### src/rtl/tl_fsm_timed.sv
// rtl/tl_fsm_timed.sv - two-road traffic-light controller with min/max green and fixed yellow timing
module tl_fsm_timed #(
   parameter int CNT_W         = 4,
   parameter int GREEN_MIN     = 3,
   parameter int GREEN_MAX     = 10,
   parameter int YELLOW_CYCLES = 2
) (
   input  logic             clk,
   input  logic             reset_n,
   input  logic             Ta,
   input  logic             Tb,
   output logic [1:0]       La,
   output logic [1:0]       Lb,
   output logic [1:0]       state,
   output logic [CNT_W-1:0] cnt,
   output logic             sw
);

   typedef enum logic [1:0] {
      S0 = 2'b00,
      S1 = 2'b01,
      S2 = 2'b10,
      S3 = 2'b11
   } state_t;

   localparam logic [1:0] LAMP_GREEN  = 2'b00;
   localparam logic [1:0] LAMP_YELLOW = 2'b01;
   localparam logic [1:0] LAMP_RED    = 2'b10;

   // Comparison points are "last cycle" indices, since cnt is 0 in the first cycle.
   localparam logic [CNT_W-1:0] GMIN_LAST = CNT_W'(GREEN_MIN - 1);
   localparam logic [CNT_W-1:0] GMAX_LAST = CNT_W'(GREEN_MAX - 1);
   localparam logic [CNT_W-1:0] YEL_LAST  = CNT_W'(YELLOW_CYCLES - 1);
   localparam logic [CNT_W-1:0] CNT_SAT   = '1;

   state_t           state_q, state_d;
   logic [CNT_W-1:0] cnt_q;
   logic             sw_q;
   logic             adv;

   always_ff @(posedge clk or negedge reset_n) begin
      if (!reset_n) begin
         state_q <= S0;
         cnt_q   <= '0;
         sw_q    <= 1'b0;
      end else begin
         state_q <= state_d;
         sw_q    <= adv;
         if (adv)
            cnt_q <= '0;
         else if (cnt_q != CNT_SAT)
            cnt_q <= cnt_q + 1'b1;
      end
   end

   always_comb begin
      state_d = state_q;
      case (state_q)
         S0: if ((cnt_q >= GMIN_LAST && !Ta) || cnt_q == GMAX_LAST) state_d = S1;
         S1: if (cnt_q == YEL_LAST) state_d = S2;
         S2: if ((cnt_q >= GMIN_LAST && !Tb) || cnt_q == GMAX_LAST) state_d = S3;
         S3: if (cnt_q == YEL_LAST) state_d = S0;
         default: state_d = S0;
      endcase
      adv = (state_d != state_q);
   end

   // Moore lamp decode: depends on the state register only.
   always_comb begin
      La = LAMP_RED;
      Lb = LAMP_RED;
      case (state_q)
         S0: La = LAMP_GREEN;
         S1: La = LAMP_YELLOW;
         S2: Lb = LAMP_GREEN;
         S3: Lb = LAMP_YELLOW;
         default: begin
            La = LAMP_RED;
            Lb = LAMP_RED;
         end
      endcase
   end

   assign state = state_q;
   assign cnt   = cnt_q;
   assign sw    = sw_q;

endmodule

### config.mk
export PLATFORM = ihp-sg13g2
export DESIGN_NAME = tl_fsm_timed
export DESIGN_NICKNAME = d
export VERILOG_FILES = /design/src/rtl/tl_fsm_timed.sv
export SDC_FILE = /design/constraint.sdc
export NUM_CORES = 1
export LEC_CHECK = 0
export ABC_CLOCK_PERIOD_IN_PS = 1360
export BUFFER_PORTS_ARGS = -buffer_cell sg13g2_buf_2
export CORE_AREA = 18 18 81 84
export DETAILED_ROUTE_END_ITERATION = 7
export DIE_AREA = 0 0 99 102
export SLEW_MARGIN = 20
export SYNTH_ARGS = -nofsm -noshare
export SYNTH_HDL_FRONTEND = slang
export SYNTH_SLANG_ARGS = --single-unit
### constraint.sdc
create_clock -name clk -period 1.36 [get_ports clk]
set_clock_uncertainty 0.05 [all_clocks]
set_input_delay 0.272 -clock clk [delete_from_list [all_inputs] [get_ports clk]]
set_output_delay 0.272 -clock clk [all_outputs]
set_load 0.1 [all_outputs]
==> flow_summary_export.csv <==
group,metric,value,unit
run_status,outcome,"finished clean",
clock_tree,hold_buffers,0,
worst_setup_path,crit_type,"flop to primary output",
clock_tree,clk_path_buf_depth,2,
timing,final-hold-violation-count,0,
die,core,0.004010,sq mm
finish,finalCoreUtilization,20.68,%
power_and_ir_drop,ir_drop,3494,uV
power_and_ir_drop,leakagePower,200.8,nW
clock_tree,cts_tree,"built",
detailed_routing,drt_first_pass_iters,4,
die,initial_utilization,16.43,%
finish,fillCellCount,292,
detailed_routing,wl_per_cell,24.35,um
die,die-area,0.01010,sq mm
place,dp_hpwl,1130,um
clock_tree,cts_made_buffers,3,
detailed_routing,via_count,355,
synthesis,yosysMostFrequentCell,"dfrbpq_1",
detailed_routing,antenna_left,0,
die,fp-row-count,17,
global_route,antenna_found_initial,0,
timing,grt_setup_unrepaired,"false",
timing,tightestPinTransition,217.0,ps
finish,multi_input_area,295.7,sq um
place,port_buffers,14,
synthesis,synthTopCellsByCount,"dfrbpq_1 (7), a21oi_1 (6), nand3_1 (5)",
clock_tree,cts-root-buf,"buf_2",
die,die_h,102,um
finish,area_growth_syn_to_layout,25.90,%
detailed_routing,routed_wl,1461,um
clock_tree,insertion_delay,150,ps
timing,fin_tns_setup,0,ps
clock_tree,clock-sinks,7,
power_and_ir_drop,power_density,1771,mW/mm^2
clock_tree,path_clk_slew,50,ps
worst_setup_path,worstSetupEndpointType,"primary output",
hold_path,hold_path.class,"flop to flop",
worst_setup_path,critical_path.startpoint_type,"flop",
synthesis,ys_seq_area_share,52.07,%
finish,drive_above_1_share,35.00,%
clock_tree,cts_setup_buffers,0,
global_route,grt.total_usage,2.222,%
synthesis,synth_cells,41,
synthesis,synthDistinctLibCells,17,
synthesis,syn_area,658.6,sq um
synthesis,yosys.area.top_type,"dfrbpq_1",
worst_setup_path,worstPathArrival,760,ps
die,die_w,99,um
timing,relSlewSlack,91.35,%
synthesis,yosysWarnings,1,
finish,final_cells,60,
synthesis,synth_seq_cells,7,
die,taps,0,
timing,drv_slew,0,
job,maxCapViolations,0,
detailed_routing,drc,0,
timing,setup_violations,0,
finish,nets,65,
detailed_routing,viasPerCell,5.917,
synthesis,avgSynthCellArea,16.06,sq um
synthesis,synth_top_flop_cell,"dfrbpq_1",
synthesis,synth.top_cell.area_share,52.07,%
finish,ff_latch_area,342.9,sq um
finish,num_antenna_cells,0,
synthesis,synth_area_leaders,"dfrbpq_1 (52%), a21oi_1 (8.3%), nand3_1 (6.9%), nor2b_1 (4.1%), nand2_1 (3.3%)",
place,place_inst,56,
clock_tree,ctsResizeCount,0,
detailed_routing,dr.first_iter.drc_count,35,
timing,fmax,926.7,MHz
global_route,grt_max_degree,9,
timing,finalCritPeriodShare,79.34,%
global_route,grt_pass1_vias,362,
synthesis,syn_nets,45,
global_route,grt_pass1_wl,2296,um
clock_tree,cts-htree-levels,1,
timing,fin_crit,1079,ps
place,gp_congestion,0.4894,
worst_setup_path,crit_path_max_fanout,7,
worst_setup_path,crit_required,1040,ps
die,num_io_pins,15,
global_route,grt_overflow,0,
timing,drv_fanout,0,
## cell type report
cell class                      instances  share of cell area (%)
Clock buffer                            3                   3.282
Inverter                                3                   1.969
Multi-Input combinational cell         30                   35.67
Sequential cell                         7                   41.36
Clock inverter                          1                  0.6565
Timing Repair Buffer                   16                   17.07
## routing by layer
layer	track usage, %	wire length (um)	up-vias
Metal1	-	-	181
Metal2	5.078	702	158
Metal3	3.902	720	16
Metal4	0	39	0
Metal5	0	0	-
## flip-flops by register name (all words and copies together) (netlist names)
register	count
cnt	4
state	2
sw	1
## per-stage QoR
stage	hold slack [ps]	power, W	instance area, sq um	setup WS, ps
floorplan	319.0	0.001206	662.3	36.29
global placement	239.1	0.001372	796.5	406.6
detailed placement	253.0	0.001383	796.5	406.5
CTS	277.4	0.001480	829.2	251.2
global route	302.9	0.001542	829.2	206.1
finish	270.9	0.001469	829.2	280.9
## cell families (layout without fill, tap and decap cells)
logic type	count (synthesis)	count (layout)	share of synthesized area (%)
AOI/OAI and AO/OA	9	9	13.49
and+or+nand+nor	19	19	25.90
DFF	7	7	52.07
muxes	1	1	2.755
buffers and inverters	4	23	3.581
xor gates and xnor gates	1	1	2.204
## power by group
group	switching [W]	internal (W)
clock	0.0000468	0.0000457
combinational	0.000687	0.000201
sequential	0.0000749	0.000414
total	0.000809	0.000660
## final timing paths
path	from	to	slack, ps	depth (start not counted)
worst max-delay path	state[1]$_DFF_PN0_	Lb[0]	280	2
max in group asynchronous	reset_n	cnt[0]$_DFFE_PN0P_	930	1
worst min register to register	cnt[0]$_DFFE_PN0P_	cnt[0]$_DFFE_PN0P_	270	1
min in group asynchronous	reset_n	cnt[1]$_DFFE_PN0P_	310	1
worst min-delay path	cnt[0]$_DFFE_PN0P_	cnt[0]$_DFFE_PN0P_	270	1
worst max register to register	state[1]$_DFF_PN0_	state[0]$_DFF_PN0_	400	4
## worst max-delay path, cell delays in order (launching register included)
cell and delay (ps):
dfrbpq_1 270, and2_1 120, buf_2 210
## cells in the final DEF, fill, tap and decap left out, drive strengths merged
cell,instances
and2,2
nand2,3
buf,19
a22oi,1
inv,4
a21o,1
nor3,1
nor2b,3
mux2,1
o21ai,1
dfrbpq,7
nor2,4
xnor2,1
nand3b,1
nand3,5
a21oi,6
No activity file was read; power rests on OpenSTA's default activity.
